This run uses the IHP SG13G2 PDK with a modified .lib file. The gates' delay, capacitance and power values were changed, so the results differ from those of the original IHP SG13G2. The other PDK files (.lef, .gds, wire RC) are unchanged.

===== src/rtl/sdram_aref.sv =====
// SDRAM auto-refresh controller: periodic request to an arbiter, then PRECHARGE-all plus AREF_NUM AUTO_REFRESH.
// Optional sticky missed-deadline flag under `ifdef SDRAM_AREF_OVERDUE_EN; default build ties aref_overdue to 0.
module sdram_aref #(
  parameter int AREF_PERIOD = 780,
  parameter int T_RP        = 2,
  parameter int T_RC        = 7,
  parameter int AREF_NUM    = 2
) (
  input  logic        sysclk_100M,
  input  logic        rst,
  input  logic        init_end_flag,
  input  logic        aref_en,
  output logic        aref_req,
  output logic        aref_end_flag,
  output logic [3:0]  aref_cmd,
  output logic [1:0]  aref_ba,
  output logic [12:0] aref_addr,
  output logic        aref_overdue
);

  localparam int CNT_W  = $clog2(AREF_PERIOD);
  localparam int WAIT_MAX = (T_RP > T_RC) ? T_RP : T_RC;
  localparam int WAIT_W = $clog2(WAIT_MAX + 1);
  localparam int REF_W  = $clog2(AREF_NUM + 1);

  localparam logic [3:0]  CMD_NOP  = 4'b0111;
  localparam logic [3:0]  CMD_PRE  = 4'b0010;
  localparam logic [3:0]  CMD_AREF = 4'b0001;
  localparam logic [12:0] ADDR_IDLE = 13'h1FFF;
  localparam logic [12:0] ADDR_PALL = 13'h0400;

  typedef enum logic [2:0] {IDLE, PRE, TRP, AREF, TRC, DONE} state_t;

  state_t            state;
  logic              init_done;
  logic [CNT_W-1:0]  period_cnt;
  logic [WAIT_W-1:0] wait_cnt;
  logic [REF_W-1:0]  ref_cnt;
  logic              period_wrap;
  logic              accept;

  assign period_wrap = init_done && (period_cnt == CNT_W'(AREF_PERIOD - 1));
  assign accept      = (state == IDLE) && aref_req && aref_en;
  assign aref_ba     = 2'b11;

  // Period timer runs regardless of the FSM, so a wrap mid-burst queues the next request.
  always_ff @(posedge sysclk_100M or posedge rst) begin
    if (rst) begin
      init_done  <= 1'b0;
      period_cnt <= '0;
      aref_req   <= 1'b0;
    end else begin
      if (init_end_flag)
        init_done <= 1'b1;
      if (!init_done || period_wrap)
        period_cnt <= '0;
      else
        period_cnt <= period_cnt + 1'b1;
      if (period_wrap)
        aref_req <= 1'b1;
      else if (accept)
        aref_req <= 1'b0;
    end
  end

  // Outputs are loaded on the edge that enters a state, so they line up with that state.
  always_ff @(posedge sysclk_100M or posedge rst) begin
    if (rst) begin
      state         <= IDLE;
      wait_cnt      <= '0;
      ref_cnt       <= '0;
      aref_cmd      <= CMD_NOP;
      aref_addr     <= ADDR_IDLE;
      aref_end_flag <= 1'b0;
    end else begin
      wait_cnt      <= '0;
      aref_cmd      <= CMD_NOP;
      aref_addr     <= ADDR_IDLE;
      aref_end_flag <= 1'b0;
      case (state)
        IDLE: if (accept) begin
          state     <= PRE;
          ref_cnt   <= '0;
          aref_cmd  <= CMD_PRE;
          aref_addr <= ADDR_PALL;
        end
        PRE: state <= TRP;
        TRP: begin
          if (wait_cnt == WAIT_W'(T_RP - 1)) begin
            state    <= AREF;
            ref_cnt  <= ref_cnt + 1'b1;
            aref_cmd <= CMD_AREF;
          end else begin
            wait_cnt <= wait_cnt + 1'b1;
          end
        end
        AREF: state <= TRC;
        TRC: begin
          if (wait_cnt != WAIT_W'(T_RC - 1)) begin
            wait_cnt <= wait_cnt + 1'b1;
          end else if (ref_cnt < REF_W'(AREF_NUM)) begin
            state    <= AREF;
            ref_cnt  <= ref_cnt + 1'b1;
            aref_cmd <= CMD_AREF;
          end else begin
            state         <= DONE;
            aref_end_flag <= 1'b1;
          end
        end
        DONE:    state <= IDLE;
        default: state <= IDLE;
      endcase
    end
  end

`ifdef SDRAM_AREF_OVERDUE_EN
  always_ff @(posedge sysclk_100M or posedge rst) begin
    if (rst)
      aref_overdue <= 1'b0;
    else if (period_wrap && aref_req)
      aref_overdue <= 1'b1;
  end
`else
  assign aref_overdue = 1'b0;
`endif

endmodule


===== config.mk =====
export PLATFORM = ihp-sg13g2
export DESIGN_NAME = sdram_aref
export DESIGN_NICKNAME = d
export VERILOG_FILES = /design/src/rtl/sdram_aref.sv
export SDC_FILE = /design/constraint.sdc
export NUM_CORES = 1
export LEC_CHECK = 0
export BUFFER_PORTS_ARGS = -buffer_cell sg13g2_buf_2
export CORE_MARGIN = 25
export CORE_UTILIZATION = 30
export CTS_CLUSTER_DIAMETER = 50
export DETAILED_ROUTE_END_ITERATION = 8
export LIB_FILES = /design/modified/sg13g2_stdcell_typ_1p20V_25C.lib
export SKIP_CTS_REPAIR_TIMING = 1
export SLEW_MARGIN = 10
export SYNTH_ARGS = -nofsm -noshare
export SYNTH_HDL_FRONTEND = slang
export SYNTH_SLANG_ARGS = --single-unit

===== constraint.sdc =====
create_clock -name sysclk_100M -period 3.25 [get_ports sysclk_100M]
set_input_delay 0.325 -clock sysclk_100M [delete_from_list [all_inputs] [get_ports sysclk_100M]]
set_output_delay 0.325 -clock sysclk_100M [all_outputs]
set_load 0.02 [all_outputs]

===== ihp-sg13g2_excerpts/config.mk =====
# Excerpt of ihp-sg13g2/config.mk
# The design's config.mk overrides what is set with ?=.
export DONT_USE_CELLS += \
sg13g2_lgcp_1 \
sg13g2_sighold \
sg13g2_slgcp_1 \
sg13g2_dfrbp_2
export IO_PLACER_V ?= Metal2
export IO_PLACER_H ?= Metal3
export CORE_MARGIN ?= 17.5
export PLACE_DENSITY ?= 0.65
export MIN_ROUTING_LAYER    ?= Metal2
export MAX_ROUTING_LAYER    ?= Metal5

===== ihp-sg13g2_excerpts/tech.lef =====
# Excerpt of ihp-sg13g2/lef/sg13g2_tech.lef
LAYER Metal2
  TYPE ROUTING ;
  DIRECTION VERTICAL ;
  PITCH 0.48 ;
  WIDTH 0.20 ;
END Metal2
LAYER Metal3
  TYPE ROUTING ;
  DIRECTION HORIZONTAL ;
  PITCH 0.42 ;
  WIDTH 0.20 ;
END Metal3
LAYER Metal4
  TYPE ROUTING ;
  DIRECTION VERTICAL ;
  PITCH 0.48 ;
  WIDTH 0.20 ;
END Metal4
LAYER Metal5
  TYPE ROUTING ;
  DIRECTION HORIZONTAL ;
  PITCH 0.42 ;
  WIDTH 0.20 ;
END Metal5
# Excerpt of ihp-sg13g2/lef/sg13g2_stdcell.lef
SITE CoreSite
  CLASS CORE ;
  SIZE 0.48 BY 3.78 ;
END CoreSite

===== ihp-sg13g2_excerpts/setRC.tcl =====
# Excerpt of ihp-sg13g2/setRC.tcl
# Resistance in kohm and capacitance in pF, per um of wire. Final timing uses extracted values instead.
set_layer_rc -layer Metal2 -resistance 2.53519E-03 -capacitance 1.69121E-04
set_layer_rc -layer Metal3 -resistance 1.54329E-03 -capacitance 1.82832E-04
set_layer_rc -layer Metal4 -resistance 6.31424E-04 -capacitance 1.66454E-04
set_layer_rc -layer Metal5 -resistance 6.84051E-04 -capacitance 8.57431E-05
set_wire_rc -signal -resistance 2.07259E-03 -capacitance 1.73072E-04
set_wire_rc -clock -resistance 2.48603E-03 -capacitance 1.44812E-04

===== ihp-sg13g2_excerpts/modified/cells.lib =====
/* modified .lib: these are not the original PDK's values */
/* Excerpt of the modified library that the flow read. Cells: for some kinds of gate, the type with
   the most total area after synthesis of the first run. It also covers part of the worst setup path
   after layout of the first run. Some of that path's arcs have their delay table, with only the
   index points near the path's slews and loads. Further tables are examples, with their first few
   index points only. Everything else is left out. */
/* /design/modified/sg13g2_stdcell_typ_1p20V_25C.lib (modified) */
library (sg13g2_stdcell_typ_1p20V_25C) {
  delay_model : table_lookup;
  capacitive_load_unit (1,pf);
  leakage_power_unit : "1pW";
  time_unit : "1ns";
  voltage_unit : "1V";
  nom_voltage : 1.2;
  power_lut_template (POWER_7x7ds1) {
    variable_1 : input_transition_time;
    variable_2 : total_output_net_capacitance;
  }
  lu_table_template (TIMING_DELAY_7x7ds1) {
    variable_1 : input_net_transition;
    variable_2 : total_output_net_capacitance;
  }
  power_lut_template (passive_POWER_7x1ds1) {
    variable_1 : input_transition_time;
  }
  cell (sg13g2_a21oi_1) {
    area : 9.072;
    cell_leakage_power : 76.6996;
    pin (Y) {
      direction : "output";
      function : "!((A1*A2)+B1)";
      max_capacitance : 0.3;
      timing () {
        related_pin : "A1";
        timing_sense : negative_unate;
        timing_type : combinational;
        cell_rise (TIMING_DELAY_7x7ds1) {
          index_1 ("0.0186, 0.0966, 0.174");
          index_2 ("0.001, 0.0234");
          values ( \
            "0.0511321, 0.194786", \
            "0.0791861, 0.230167", \
            "0.0945429, 0.259913" \
          );
        }
      }
    }
    pin (A1) {
      direction : "input";
      capacitance : 0.00250155;
    }
    pin (A2) {
      direction : "input";
      capacitance : 0.00253108;
    }
    pin (B1) {
      direction : "input";
      capacitance : 0.00238898;
    }
  }
  cell (sg13g2_and2_1) {
    area : 9.072;
    cell_leakage_power : 127.977;
    pin (X) {
      direction : "output";
      function : "(A*B)";
      max_capacitance : 0.3;
    }
    pin (A) {
      direction : "input";
      capacitance : 0.0029748;
    }
    pin (B) {
      direction : "input";
      capacitance : 0.00296726;
    }
  }
  cell (sg13g2_and3_1) {
    area : 12.7008;
    pin (X) {
      direction : "output";
      function : "(A*B*C)";
      max_capacitance : 0.3;
      timing () {
        related_pin : "B";
        timing_sense : positive_unate;
        timing_type : combinational;
        cell_rise (TIMING_DELAY_7x7ds1) {
          index_1 ("0.174, 0.3294");
          index_2 ("0.001, 0.0234");
          values ( \
            "0.309689, 0.46773", \
            "0.37865, 0.543009" \
          );
        }
      }
    }
    pin (A) {
      direction : "input";
      capacitance : 0.00296679;
    }
    pin (B) {
      direction : "input";
      capacitance : 0.00294186;
    }
    pin (C) {
      direction : "input";
      capacitance : 0.0029513;
    }
  }
  cell (sg13g2_buf_1) {
    area : 7.2576;
    cell_leakage_power : 86.0473;
    pin (X) {
      direction : "output";
      function : "A";
      max_capacitance : 0.3;
      timing () {
        related_pin : "A";
        timing_sense : positive_unate;
        timing_type : combinational;
        cell_rise (TIMING_DELAY_7x7ds1) {
          index_1 ("0.0186, 0.0966, 0.174");
          index_2 ("0.001, 0.0234");
          values ( \
            "0.0889646, 0.206414", \
            "0.148524, 0.267118", \
            "0.185781, 0.305694" \
          );
        }
      }
      internal_power () {
        related_pin : "A";
        rise_power (POWER_7x7ds1) {
          index_1 ("0.0186, 0.0966");
          index_2 ("0.001, 0.0234, 0.039");
          values ( \
            "0.00502869, 0.00538949, 0.00538022", \
            "0.00478988, 0.00508562, 0.0051532" \
          );
        }
      }
    }
    pin (A) {
      direction : "input";
      capacitance : 0.00196915;
    }
  }
  cell (sg13g2_dfrbpq_1) {
    area : 48.9888;
    cell_leakage_power : 250.153;
    pin (Q) {
      direction : "output";
      function : "IQ";
      max_capacitance : 0.3;
      timing () {
        related_pin : "CLK";
        timing_sense : non_unate;
        timing_type : rising_edge;
        cell_rise (TIMING_DELAY_7x7ds1) {
          index_1 ("0.0186, 0.0966, 0.174");
          index_2 ("0.0234, 0.039, 0.0648");
          values ( \
            "0.330118, 0.394659, 0.501746", \
            "0.386956, 0.45167, 0.558223", \
            "0.425023, 0.48972, 0.596256" \
          );
        }
      }
    }
    pin (CLK) {
      direction : "input";
      capacitance : 0.00252041;
      internal_power () {
        rise_power (passive_POWER_7x1ds1) {
          index_1 ("0.0186, 0.0966, 0.174");
          values ( \
            "0.0144713, 0.0139653, 0.0139998" \
          );
        }
      }
    }
    pin (D) {
      direction : "input";
      capacitance : 0.00129185;
    }
    pin (RESET_B) {
      direction : "input";
      capacitance : 0.00462886;
    }
    ff (IQ,IQN) {
      clear : "RESET_B'";
      clocked_on : "CLK";
      next_state : "D";
    }
  }
  cell (sg13g2_inv_1) {
    area : 5.4432;
    cell_leakage_power : 62.3732;
    pin (Y) {
      direction : "output";
      function : "!(A)";
      max_capacitance : 0.3;
      timing () {
        related_pin : "A";
        timing_sense : negative_unate;
        timing_type : combinational;
        cell_rise (TIMING_DELAY_7x7ds1) {
          index_1 ("0.0186, 0.0966, 0.174");
          index_2 ("0.001, 0.0234, 0.039");
          values ( \
            "0.0250889, 0.103574, 0.156327", \
            "0.0485967, 0.155402, 0.210257", \
            "0.0603403, 0.196457, 0.257709" \
          );
        }
      }
    }
    pin (A) {
      direction : "input";
      capacitance : 0.00240866;
    }
  }
  cell (sg13g2_nand2_1) {
    area : 7.2576;
    cell_leakage_power : 47.9349;
    pin (Y) {
      direction : "output";
      function : "!(A*B)";
      max_capacitance : 0.3;
    }
    pin (A) {
      direction : "input";
      capacitance : 0.0032611;
    }
    pin (B) {
      direction : "input";
      capacitance : 0.00336528;
    }
  }
  cell (sg13g2_nand2b_2) {
    area : 14.5152;
    pin (Y) {
      direction : "output";
      function : "!(!A_N*B)";
      max_capacitance : 0.6;
      timing () {
        related_pin : "A_N";
        timing_sense : positive_unate;
        timing_type : combinational;
        cell_rise (TIMING_DELAY_7x7ds1) {
          index_1 ("0.0966, 0.174, 0.3294");
          index_2 ("0.001, 0.0468, 0.078");
          values ( \
            "0.195311, 0.320815, 0.400096", \
            "0.243774, 0.371338, 0.450315", \
            "0.314112, 0.44661, 0.525298" \
          );
        }
      }
    }
    pin (A_N) {
      direction : "input";
      capacitance : 0.00248564;
    }
    pin (B) {
      direction : "input";
      capacitance : 0.0063457;
    }
  }
  cell (sg13g2_nor2_1) {
    area : 7.2576;
    cell_leakage_power : 58.8757;
    pin (Y) {
      direction : "output";
      function : "!(A+B)";
      max_capacitance : 0.3;
      timing () {
        related_pin : "A";
        timing_sense : negative_unate;
        timing_type : combinational;
        cell_fall (TIMING_DELAY_7x7ds1) {
          index_1 ("0.174, 0.3294");
          index_2 ("0.001, 0.0234, 0.039");
          values ( \
            "0.119723, 0.285561, 0.363692", \
            "0.156043, 0.38169, 0.481181" \
          );
        }
      }
      internal_power () {
        related_pin : "B";
        rise_power (POWER_7x7ds1) {
          index_1 ("0.0186, 0.0966");
          index_2 ("0.001, 0.0234, 0.039");
          values ( \
            "0.00328496, 0.00389937, 0.00390306", \
            "0.00316228, 0.00352688, 0.00357911" \
          );
        }
      }
    }
    pin (A) {
      direction : "input";
      capacitance : 0.00325353;
    }
    pin (B) {
      direction : "input";
      capacitance : 0.00312339;
    }
  }
  cell (sg13g2_nor4_2) {
    area : 21.7728;
    pin (Y) {
      direction : "output";
      function : "!(A+B+C+D)";
      max_capacitance : 0.6;
      timing () {
        related_pin : "D";
        timing_sense : negative_unate;
        timing_type : combinational;
        cell_rise (TIMING_DELAY_7x7ds1) {
          index_1 ("0.0966, 0.174, 0.3294");
          index_2 ("0.001, 0.0468");
          values ( \
            "0.155767, 0.657956", \
            "0.187938, 0.707105", \
            "0.232936, 0.810702" \
          );
        }
      }
    }
    pin (A) {
      direction : "input";
      capacitance : 0.006162;
    }
    pin (B) {
      direction : "input";
      capacitance : 0.00611736;
    }
    pin (C) {
      direction : "input";
      capacitance : 0.0060691;
    }
    pin (D) {
      direction : "input";
      capacitance : 0.00592135;
    }
  }
  cell (sg13g2_o21ai_1) {
    area : 9.072;
    cell_leakage_power : 84.8488;
    pin (Y) {
      direction : "output";
      function : "!((A1+A2)*B1)";
      max_capacitance : 0.3;
      timing () {
        related_pin : "A1";
        timing_sense : negative_unate;
        timing_type : combinational;
        cell_rise (TIMING_DELAY_7x7ds1) {
          index_1 ("0.0186, 0.0966");
          index_2 ("0.001, 0.0234, 0.039");
          values ( \
            "0.0755309, 0.252699, 0.374012", \
            "0.107744, 0.289316, 0.410949" \
          );
        }
      }
    }
    pin (A1) {
      direction : "input";
      capacitance : 0.00407958;
    }
    pin (A2) {
      direction : "input";
      capacitance : 0.00404213;
    }
    pin (B1) {
      direction : "input";
      capacitance : 0.00388365;
    }
  }
  cell (sg13g2_or2_1) {
    area : 9.072;
    cell_leakage_power : 117.193;
    pin (X) {
      direction : "output";
      function : "(A+B)";
      max_capacitance : 0.3;
      timing () {
        related_pin : "A";
        timing_sense : positive_unate;
        timing_type : combinational;
        cell_rise (TIMING_DELAY_7x7ds1) {
          index_1 ("0.0186, 0.0966");
          index_2 ("0.001, 0.0234");
          values ( \
            "0.0732767, 0.159043", \
            "0.12159, 0.208036" \
          );
        }
      }
    }
    pin (A) {
      direction : "input";
      capacitance : 0.00232062;
    }
    pin (B) {
      direction : "input";
      capacitance : 0.00215929;
    }
  }
  cell (sg13g2_tiehi) {
    area : 7.2576;
    cell_leakage_power : 42.3883;
    pin (L_HI) {
      direction : "output";
      function : "1";
    }
  }
  cell (sg13g2_xor2_1) {
    area : 14.5152;
    cell_leakage_power : 190.362;
    pin (X) {
      direction : "output";
      function : "(A^B)";
      max_capacitance : 0.3;
      timing () {
        related_pin : "A";
        timing_sense : non_unate;
        timing_type : combinational;
        cell_rise (TIMING_DELAY_7x7ds1) {
          index_1 ("0.0186, 0.0966");
          index_2 ("0.001, 0.0234");
          values ( \
            "0.0816294, 0.265027", \
            "0.121402, 0.311036" \
          );
        }
      }
    }
    pin (A) {
      direction : "input";
      capacitance : 0.00672197;
    }
    pin (B) {
      direction : "input";
      capacitance : 0.00600866;
    }
  }
}

The following results are with the modified .lib, not the original.
Cells and area after synthesis of the first run, for the excerpt's cell types

Instances and area:

| cell type                     | count | area (um^2) |
|---|---|---|
| dfrbpq_1                      | 24    | 1,175.7 |
| buf_1                         | 18    | 130.6 |
| nor2_1                        | 15    | 108.9 |
| xor2_1                        | 7     | 101.6 |
| o21ai_1                       | 11    | 99.8 |
| nand2_1                       | 10    | 72.6 |
| inv_1                         | 8     | 43.5 |
| a21oi_1                       | 4     | 36.3 |
| or2_1                         | 3     | 27.2 |
| nor4_2                        | 1     | 21.8 |
| and2_1                        | 2     | 18.1 |
| nand2b_2                      | 1     | 14.5 |
| and3_1                        | 1     | 12.7 |
| tiehi                         | 1     | 7.3 |
| types not in the excerpt (13) | 35    | 361.0 |
| total                         | 141   | 2,231.6 |

Slew, load and delay along the final worst setup path of the first run

Extracted parasitics: loads include the wires, and delays are computed at the effective capacitance, not at the whole load.

Kind: register -> register
Launch clock arrival: 0.3603 ns

Arcs:

| cell type | pins   | edges      | input wire delay (ns) | slew at the input (ns) | load capacitance (pF) | cell delay (ns) | arrival at the output (ns) |
|---|---|---|---|---|---|---|---|
| dfrbpq_1  | CLK->Q | rise->rise | 0.0000                | 0.0727                 | 0.0294                | 0.3940          | 0.7543 |
| and3_1    | B->X   | rise->rise | 0.0003                | 0.1857                 | 0.0100                | 0.3784          | 1.1331 |
| nand4_1   | C->Y   | rise->fall | 0.0001                | 0.1212                 | 0.0088                | 0.3181          | 1.4513 |
| nor4_2    | D->Y   | fall->rise | 0.0001                | 0.2525                 | 0.0073                | 0.2858          | 1.7373 |
| nand2b_2  | A_N->Y | rise->rise | 0.0000                | 0.2714                 | 0.0364                | 0.3886          | 2.1259 |
| nor2_1    | A->Y   | rise->fall | 0.0005                | 0.1843                 | 0.0034                | 0.1403          | 2.2667 |

Arrival: 2.2667 ns
Data required time: 3.4285 ns
Slack: 1.1618 ns

The following results are with the modified .lib, not the original.
==> results.py, run 1 <==
metrics = {
    "status": {
        "status": "completed",
    },
    "critical_path": {
        "crit_type": "register to register",
        "endpoint_kind": "register",
        "arrival_ns": 2.27,
        "cp_cell_sequence": "and3_1 > nand4_1 > nor4_2 > nand2b_2 > nor2_1",
        "critPathRequiredTime_ns": 3.43,
        "rrSetupSlack_ns": 1.16,
        "crit_fanout": 7,
        "cp_slowest_cell": "dfrbpq_1",
        "cp-start-kind": "register",
        "cp_slowest_stage_delay_ns": 0.39,
    },
    "yosys": {
        "synthesis.area_sq_um": 2232,
        "syn_area_per_cell_sq_um": 15.83,
        "syn_inst": 141,
        "yosysWarnings": 1,
        "synth-seq-cells": 24,
        "synth_top_area_cell": "dfrbpq_1",
        "yosysSeqAreaShare": 0.5268,
        "yosys-top-cells-area": "dfrbpq_1 (53%), buf_1 (5.9%), nor2_1 (4.9%)",
        "synth.distinct_cells": 27,
        "synth_top_area_frac": 0.5268,
    },
    "timing": {
        "period_share": 0.6425,
        "drv_slew": 0,
        "max_freq_mhz": 478.9,
        "slew_headroom": 0.8020,
        "fanout_violations": 0,
        "period_minus_slack_ns": 2.088,
        "hold_viol": 0,
        "fin_hold_ws_ns": 0.2121,
        "setup-tns-final_ns": 0,
        "setup_viol": 0,
        "tightest_slew_ns": 0.4964,
        "rsz0062_at_grt": "no",
        "fin_skew_ns": 0.004984,
    },
    "placement": {
        "placed_cells": 150,
        "place_area_sq_um": 2328,
        "dpl.hpwl_mm": 2.712,
        "port_buffers": 20,
        "place_congestion": 0.5428,
    },
    "floorplanning": {
        "num_tap_cells": 0,
        "pin_count": 26,
        "die_h_um": 136.3,
        "fp.dieW_um": 136.3,
        "num_rows": 22,
        "die-area_sq_um": 18560,
        "initial_core_util": 0.3141,
        "core_area_sq_um": 7105,
    },
    "route": {
        "drt_iter0_markers": 19,
        "wl_metal3_mm": 1.722,
        "ant_nets": 0,
        "wl_per_cell_um": 21.68,
        "route.vias.total": 873,
        "drt_pass1_iterations": 4,
        "dr_wl_metal4_um": 39,
        "drc": 0,
        "routed_wl_mm": 3.361,
        "via_per_inst": 5.632,
        "wl_metal2_mm": 1.600,
    },
    "layout": {
        "antennaDiodeCount": 0,
        "fin_area_sq_um": 2400,
        "syn2layout_area_growth_pct": 7.561,
        "final_cells": 155,
        "drive_gt1_frac": 0.1871,
        "fin_nets": 161,
        "final_cell_mix": "dfrbpq_1 (24), buf_2 (20), nor2_1 (15), o21ai_1 (11), nand2_1 (10)",
        "mostFrequentLayoutCell": "dfrbpq_1",
    },
    "clocking": {
        "cts_made_buffers": 5,
        "clock-sinks": 24,
        "cts_tree": "done",
        "cts_max_level": 2,
        "cts-root-buf": "buf_4",
        "clk_pin_slew_ns": 0.08,
        "insertion_delay_ns": 0.36,
        "clk_path_buf_depth": 2,
    },
    "global_route": {
        "grt.total_usage": 0.02527,
        "grt_pass1_wl_mm": 5.162,
        "grt-ovfl-total": 0,
        "antenna_found_initial": 0,
        "grt_max_degree": 9,
        "first_global_vias": 874,
    },
    "power_and_ir_drop": {
        "worst_ir_drop_vdd_mv": 2.516,
        "leakage_nw": 219.3,
        "power_density_nw_per_um2": 328.2,
    },
    "worst_hold_path": {
        "hold_class": "primary input to register",
    },
    "run": {
        "max-cap-violations": 0,
    },
}
cell families after synthesis:
kind of cell    Yosys count  share of synthesized area
simple gates             58                     0.2350
other cells               2                   0.006504
buf+inv                  29                    0.09025
compound gates           18                    0.07639
flops                    24                     0.5268
xor+xnor                 10                    0.06504
synth_stat cells:
cell type	number
and2_1	2
o21ai_1	11
or2_1	3
nor2_2	2
nor2_1	15
nand3_1	5
nand4_1	3
nor4_1	1
nand2b_2	1
a21oi_1	4
dfrbpq_1	24
nor4_2	1
nor3_1	3
nand2b_1	3
a22oi_1	2
inv_1	8
nor2b_1	5
a21o_1	1
tiehi	1
nand2_1	10
xor2_1	7
buf_2	3
and3_1	1
buf_1	18
tielo	1
xnor2_1	3
nand3b_1	3
per-stage QoR:
step                power [mW]  setup WS, ns    util
global placement        0.6945         1.248  0.3276
CTS                     0.7923         1.144  0.3378
finish                  0.7879         1.162  0.3378
floorplan               0.6819         1.428       -
detailed placement      0.6952         1.184  0.3276
global route            0.8143         1.008  0.3378
state kept, by name (all words and copies together) (netlist names):
| register | flops |
|---|---|
| ref_cnt | 2 |
| aref_cmd | 3 |
| state | 3 |
| period_cnt | 10 |
| init_done | 1 |
| aref_end_flag | 1 |
| wait_cnt | 3 |
| aref_req | 1 |
layout make-up:
cell class	count	area, sq um
Fill cell	462	4705
Sequential cell	24	1176
Multi-Input combinational cell	86	840.1
Timing Repair Buffer	27	232.2
Clock buffer	5	72.58
Inverter	8	43.55
Tie cell	5	36.29
layer usage:
layer,share of wire,global-route usage
Metal4,0.012,0
Metal5,0,0
Metal3,0.51,0.04603
Metal2,0.48,0.05599
power breakdown:
part / internal [mW] / switching (mW)
clock: 0.0494 / 0.0540
combinational: 0.0408 / 0.0268
sequential: 0.585 / 0.0320
worst paths after layout:
kind                                    startpoint                       to  cells past startpoint
max                        period_cnt[0]$_DFF_PP0_  period_cnt[3]$_DFF_PP0_                      5
min                                  init_end_flag    init_done$_DFFE_PP0P_                      2
max reg2reg                period_cnt[0]$_DFF_PP0_  period_cnt[3]$_DFF_PP0_                      5
min reg2reg                 ref_cnt[0]$_DFFE_PP0P_   ref_cnt[0]$_DFFE_PP0P_                      1
max in group asynchronous                      rst   ref_cnt[0]$_DFFE_PP0P_                      4
min in group asynchronous                      rst  period_cnt[3]$_DFF_PP0_                      2
critical path: cells and delay by family, from the launching register on:
kind,cells,cell delay [ns]
AND/OR/NAND/NOR,5,1.52
flip-flops,1,0.39
No activity file was read; power rests on OpenSTA's default activity.
==> run 2: changes to the inputs <==
clock period = 1.7 ns   (was 3.25 ns; I/O delays follow)
The following results are with the modified .lib, not the original.
==> run 2 against run 1 <==
Effect of this change:
- the flow now finishes with violations (negative setup slack)
- non-clock buffer count increased by 26
- clock-buffer cell count rose by 3
- sequential power up 88%
- cell area grew 10%
- flip-flop and latch count did not move
- cell count grew 19%
- global-route usage up 0.33 points
- critical endpoint is now period_cnt[2]$_DFF_PP0_
- highest routed layer unchanged
==> results.py, run 2 (synthesized netlist as in run 1, its figures left out) <==
metrics = {
    "status": {
        "status": "finished, violations left",
        "violations": "negative setup slack",
    },
    "route": {
        "via_per_inst": 5.255,
        "wl_per_cell_um": 20.33,
        "drt_pass1_iterations": 4,
        "drc": 0,
        "route.vias.total": 967,
        "routed_wl_mm": 3.741,
        "ant_nets": 0,
        "drt_iter0_markers": 35,
    },
    "timing": {
        "period_minus_slack_ns": 1.832,
        "max_freq_mhz": 545.7,
        "slew_headroom": 0.8582,
        "fanout_violations": 0,
        "setup-tns-final_ns": -0.8325,
        "setup_viol": 7,
        "period_share": 1.078,
        "tightest_slew_ns": 0.3557,
        "fin_skew_ns": 0.008675,
        "rsz0062_at_grt": "yes",
        "hold_viol": 0,
        "timing.final.ws_setup_ns": -0.1324,
        "drv_slew": 0,
    },
    "critical_path": {
        "crit_type": "register to register",
        "critPathRequiredTime_ns": 1.89,
        "cp-start-kind": "register",
        "arrival_ns": 2.02,
        "crit_fanout": 7,
        "endpoint_kind": "register",
    },
    "global_route": {
        "grt_max_degree": 9,
        "grt_pass1_wl_mm": 5.767,
        "first_global_vias": 953,
        "antenna_found_initial": 0,
        "grt.total_usage": 0.02858,
        "grt-ovfl-total": 0,
    },
    "layout": {
        "fillers": 475,
        "mostFrequentLayoutCell": "buf_1",
        "drive_gt1_frac": 0.2065,
        "fin_nets": 187,
        "largest_reg_flops": 10,
        "antennaDiodeCount": 0,
        "final_cells": 184,
        "syn2layout_area_growth_pct": 18.29,
        "largest-register": "period_cnt",
        "final_cell_mix": "buf_1 (35), buf_2 (20), dfrbpq_1 (19), nor2_1 (14), o21ai_1 (11)",
        "fin_util": 0.3716,
    },
    "floorplanning": {
        "num_rows": 22,
        "initial_core_util": 0.3141,
        "pin_count": 26,
        "core_area_sq_um": 7105,
        "die_h_um": 136.3,
        "die-area_sq_um": 18560,
        "fp.dieW_um": 136.3,
        "num_tap_cells": 0,
    },
    "power_and_ir_drop": {
        "comb_power_share": 0.125,
        "p_int_mw": 1.339,
        "seqPwrFrac": 0.732,
        "p_sw_uw": 238.0,
        "leakage_nw": 206.7,
        "p_sw_frac": 0.1509,
        "power_density_nw_per_um2": 597.4,
        "worst_ir_drop_vdd_mv": 7.015,
        "p_clk_frac": 0.143,
    },
    "placement": {
        "port_buffers": 20,
        "placed_cells": 169,
        "dpl.hpwl_mm": 2.942,
        "place_congestion": 0.5353,
    },
    "clocking": {
        "clock-sinks": 24,
        "cts_made_buffers": 5,
        "insertion_delay_ns": 0.38,
        "cts_max_level": 2,
        "clk_path_buf_depth": 2,
        "clk_pin_slew_ns": 0.07,
        "cts-root-buf": "buf_4",
        "cts_tree": "done",
    },
    "worst_hold_path": {
        "hold_class": "primary input to register",
    },
    "run": {
        "max-cap-violations": 0,
    },
}
==> run 2: layer usage <==
layer   wire length [um]  global-route usage
Metal2              1860             0.07018
Metal3              1853             0.04681
Metal5                 0                   0
Metal4                27                   0
==> run 2: critical path: stages (launching register included) <==
cell and delay [ns]:
dfrbpq_2 0.32, and3_1 0.29, nand4_1 0.24, nor4_2 0.28, nand2b_2 0.39, nor2_1 0.13
==> run 2: through the flow <==
stage	total power, mW	setup WS [ns]	instance area [sq um]	hold WS, ns
after CTS	1.587	-0.1839	2567	0.03925
after global placement	1.371	-0.09039	2473	0.4301
after detailed placement	1.375	-0.1453	2473	0.4330
final	1.577	-0.1324	2640	0.05160
after global routing	1.630	-0.2335	2640	0.03530
after floorplan	1.317	-0.06345	2259	0.3193
==> run 2: area by class of cell <==
cell class / count / area, sq um / area share
clock buffers: 8 / 94.35 / 0.03574
inverters: 8 / 43.55 / 0.01649
multi-input cells: 86 / 852.8 / 0.3230
flip-flops and latches: 24 / 1185 / 0.4488
tie cells: 5 / 36.29 / 0.01375
repair buffers: 53 / 428.2 / 0.1622
==> run 2: worst paths after layout <==
| kind | from | end | slack, ns | cells past startpoint |
|---|---|---|---|---|
| worst min-delay path | init_end_flag | init_done$_DFFE_PP0P_ | 0.05 | 2 |
| worst max-delay path | period_cnt[0]$_DFF_PP0_ | period_cnt[2]$_DFF_PP0_ | -0.13 | 5 |
| worst max register to register | period_cnt[0]$_DFF_PP0_ | period_cnt[2]$_DFF_PP0_ | -0.13 | 5 |
| max in group asynchronous | rst | wait_cnt[2]$_DFF_PP0_ | 0.98 | 3 |
| min in group asynchronous | rst | period_cnt[0]$_DFF_PP0_ | 0.29 | 2 |
| worst min register to register | ref_cnt[0]$_DFFE_PP0P_ | ref_cnt[0]$_DFFE_PP0P_ | 0.50 | 1 |
==> run 2: power groups by stage <==
| stage | logic [mW] | registers, mW | clock network, mW |
|---|---|---|---|
| 2_1_floorplan | 0.122 | 1.20 | 0 |
| 3_3_place_gp | 0.195 | 1.18 | 0 |
| 3_5_place_dp | 0.197 | 1.18 | 0 |
| 4_1_cts | 0.198 | 1.15 | 0.234 |
| 5_1_grt | 0.220 | 1.16 | 0.254 |
| 6_report | 0.197 | 1.16 | 0.225 |
==> run 3: changes to the inputs <==
CAP_MARGIN = 10   (was not set)
CORE_MARGIN = 20   (was 25)
CORE_UTILIZATION = 49   (was 30)
PLACE_DENSITY = 0.76   (was not set)
The following results are with the modified .lib, not the original.
==> run 3 against run 2 <==
Effect of this change:
- the run still ends with negative setup slack unresolved
- sequential power hardly changed
- cell count is 3.3% lower
- die area is 38% lower
- clock skew hardly changed
- maximum frequency is 5.7% lower
- global-route usage is 1.8 points higher
- non-clock buffer count is 6 lower
- hold slack better by 0.18 ns
- critical endpoint is now period_cnt[7]$_DFF_PP0_
- register-to-register slack worse by 0.11 ns
- utilization is 22 points higher
- setup slack worse by 0.11 ns
- power is 2.3% lower
==> results.py, run 3 (synthesized netlist as in run 1, its figures left out) <==
metrics = {
    "status": {
        "status": "finished, violations left",
        "violations": "negative setup slack",
    },
    "critical_path": {
        "endpoint_kind": "register",
        "critPathTopFamily": "simple AND/OR/NAND/NOR gates",
        "arrival_ns": 2.15,
        "path_buf_inv": 0,
        "cp_slowest_cell": "nand2b_2",
        "cp-start-kind": "register",
        "cp_cell_sequence": "and3_1 > nand4_1 > nor4_2 > nand2b_2 > nor2_1",
        "critPathRequiredTime_ns": 1.91,
        "crit_type": "register to register",
        "cp_slowest_stage_delay_ns": 0.41,
        "crit_fanout": 7,
    },
    "layout": {
        "drive_gt1_frac": 0.2135,
        "mostFrequentLayoutCell": "buf_1",
        "syn2layout_area_growth_pct": 15.37,
        "largest-register": "period_cnt",
        "final_cell_mix": "buf_1 (29), buf_2 (25), dfrbpq_1 (19), nor2_1 (13), o21ai_1 (11)",
        "fillers": 244,
        "seqCellArea_sq_um": 1185,
        "largest_reg_flops": 10,
        "fin_nets": 181,
        "multi_input_area_sq_um": 856.4,
        "antennaDiodeCount": 0,
        "final_cells": 178,
    },
    "placement": {
        "placed_cells": 167,
        "place_congestion": 0.4763,
        "dpl.hpwl_mm": 2.832,
        "port_buffers": 20,
        "dp_slack_ns": -0.2276,
    },
    "timing": {
        "period_share": 1.143,
        "rsz0062_at_grt": "yes",
        "slew_headroom": 0.8707,
        "drv_slew": 0,
        "max_freq_mhz": 514.6,
        "fanout_violations": 0,
        "tightest_slew_ns": 0.3243,
        "hold_viol": 0,
        "setup-tns-final_ns": -1.635,
        "fin_hold_ws_ns": 0.2319,
        "period_minus_slack_ns": 1.943,
        "timing.final.ws_setup_ns": -0.2434,
        "fin_skew_ns": 0.008321,
        "setup_viol": 8,
    },
    "power_and_ir_drop": {
        "power_density_nw_per_um2": 598.5,
        "leakage_nw": 84.85,
        "p_total_mw": 1.541,
        "worst_ir_drop_vdd_mv": 4.874,
    },
    "worst_hold_path": {
        "hold_class": "primary input to register",
    },
    "global_route": {
        "grt_pass1_wl_mm": 5.846,
        "grt-ovfl-total": 0,
        "first_global_vias": 1007,
        "grt_max_degree": 9,
        "grt.total_usage": 0.04628,
        "antenna_found_initial": 0,
    },
    "clocking": {
        "clk_path_buf_depth": 2,
        "cts_max_level": 2,
        "clk_pin_slew_ns": 0.12,
        "cts-root-buf": "buf_2",
        "cts_tree": "done",
        "cts_made_buffers": 5,
        "clock-sinks": 24,
        "insertion_delay_ns": 0.38,
    },
    "route": {
        "drt_pass1_iterations": 4,
        "via_per_inst": 5.579,
        "wl_per_cell_um": 21.08,
        "drt_iter0_markers": 79,
        "route.vias.total": 993,
        "routed_wl_mm": 3.753,
        "drc": 0,
        "ant_nets": 0,
    },
    "floorplanning": {
        "die-area_sq_um": 11550,
        "core_area_sq_um": 4318,
        "fp.dieW_um": 107.5,
        "initial_core_util": 0.5168,
        "pin_count": 26,
        "die_h_um": 107.5,
        "num_tap_cells": 0,
        "num_rows": 17,
    },
    "run": {
        "max-cap-violations": 0,
    },
}
run 3: cell count changes in the layout (fill, tap and decap cells not counted), sizes merged:
cell,previous run,this run
dlygate4sd3,0,1
buf,61,54
run 3: final timing paths:
kind / startpoint / end / slack (ns) / cells after the start
max in group asynchronous: rst / aref_cmd[1]$_DFF_PP1_ / 0.96 / 3
setup reg to reg: period_cnt[0]$_DFF_PP0_ / period_cnt[7]$_DFF_PP0_ / -0.24 / 5
setup / recovery: period_cnt[0]$_DFF_PP0_ / period_cnt[7]$_DFF_PP0_ / -0.24 / 5
hold / removal: aref_en / state[0]$_DFFE_PP0P_ / 0.23 / 4
min in group asynchronous: rst / period_cnt[0]$_DFF_PP0_ / 0.24 / 2
hold reg to reg: ref_cnt[0]$_DFFE_PP0P_ / ref_cnt[0]$_DFFE_PP0P_ / 0.52 / 1
run 3: routing by layer:
| metal | track usage | routed length (um) | share of wire | up-vias |
|---|---|---|---|---|
| Metal2 | 0.1205 | 1944 | 0.52 | 443 |
| Metal4 | 0 | 144 | 0.038 | 0 |
| Metal3 | 0.07089 | 1663 | 0.44 | 25 |
| Metal1 | - | - | - | 525 |
| Metal5 | 0 | 0 | 0 | - |
run 3: report_power, final:
group | switching, mW | internal, mW
clock | 0.106 | 0.0678
combinational | 0.0979 | 0.113
sequential | 0.0383 | 1.12
run 3: tightest hold or removal path: stages:
cell     delay, ns
buf_2         0.12
a21oi_1       0.09
or2_1         0.12
a21oi_1       0.07
run 3: final cells by class:
| type | count | area share |
|---|---|---|
| inverter | 8 | 0.01691 |
| multi-input combinational | 86 | 0.3326 |
| timing repair buffer | 47 | 0.1501 |
| clock buffer | 8 | 0.02607 |
| sequential | 24 | 0.4602 |
| tie | 5 | 0.01409 |
run 3: through the flow:
| stage | instance area, sq um | utilization |
|---|---|---|
| after floorplan | 2259 | - |
| after global placement | 2457 | 0.5689 |
| after detailed placement | 2457 | 0.5689 |
| after CTS | 2524 | 0.5845 |
| after global routing | 2575 | 0.5962 |
| final | 2575 | 0.5962 |
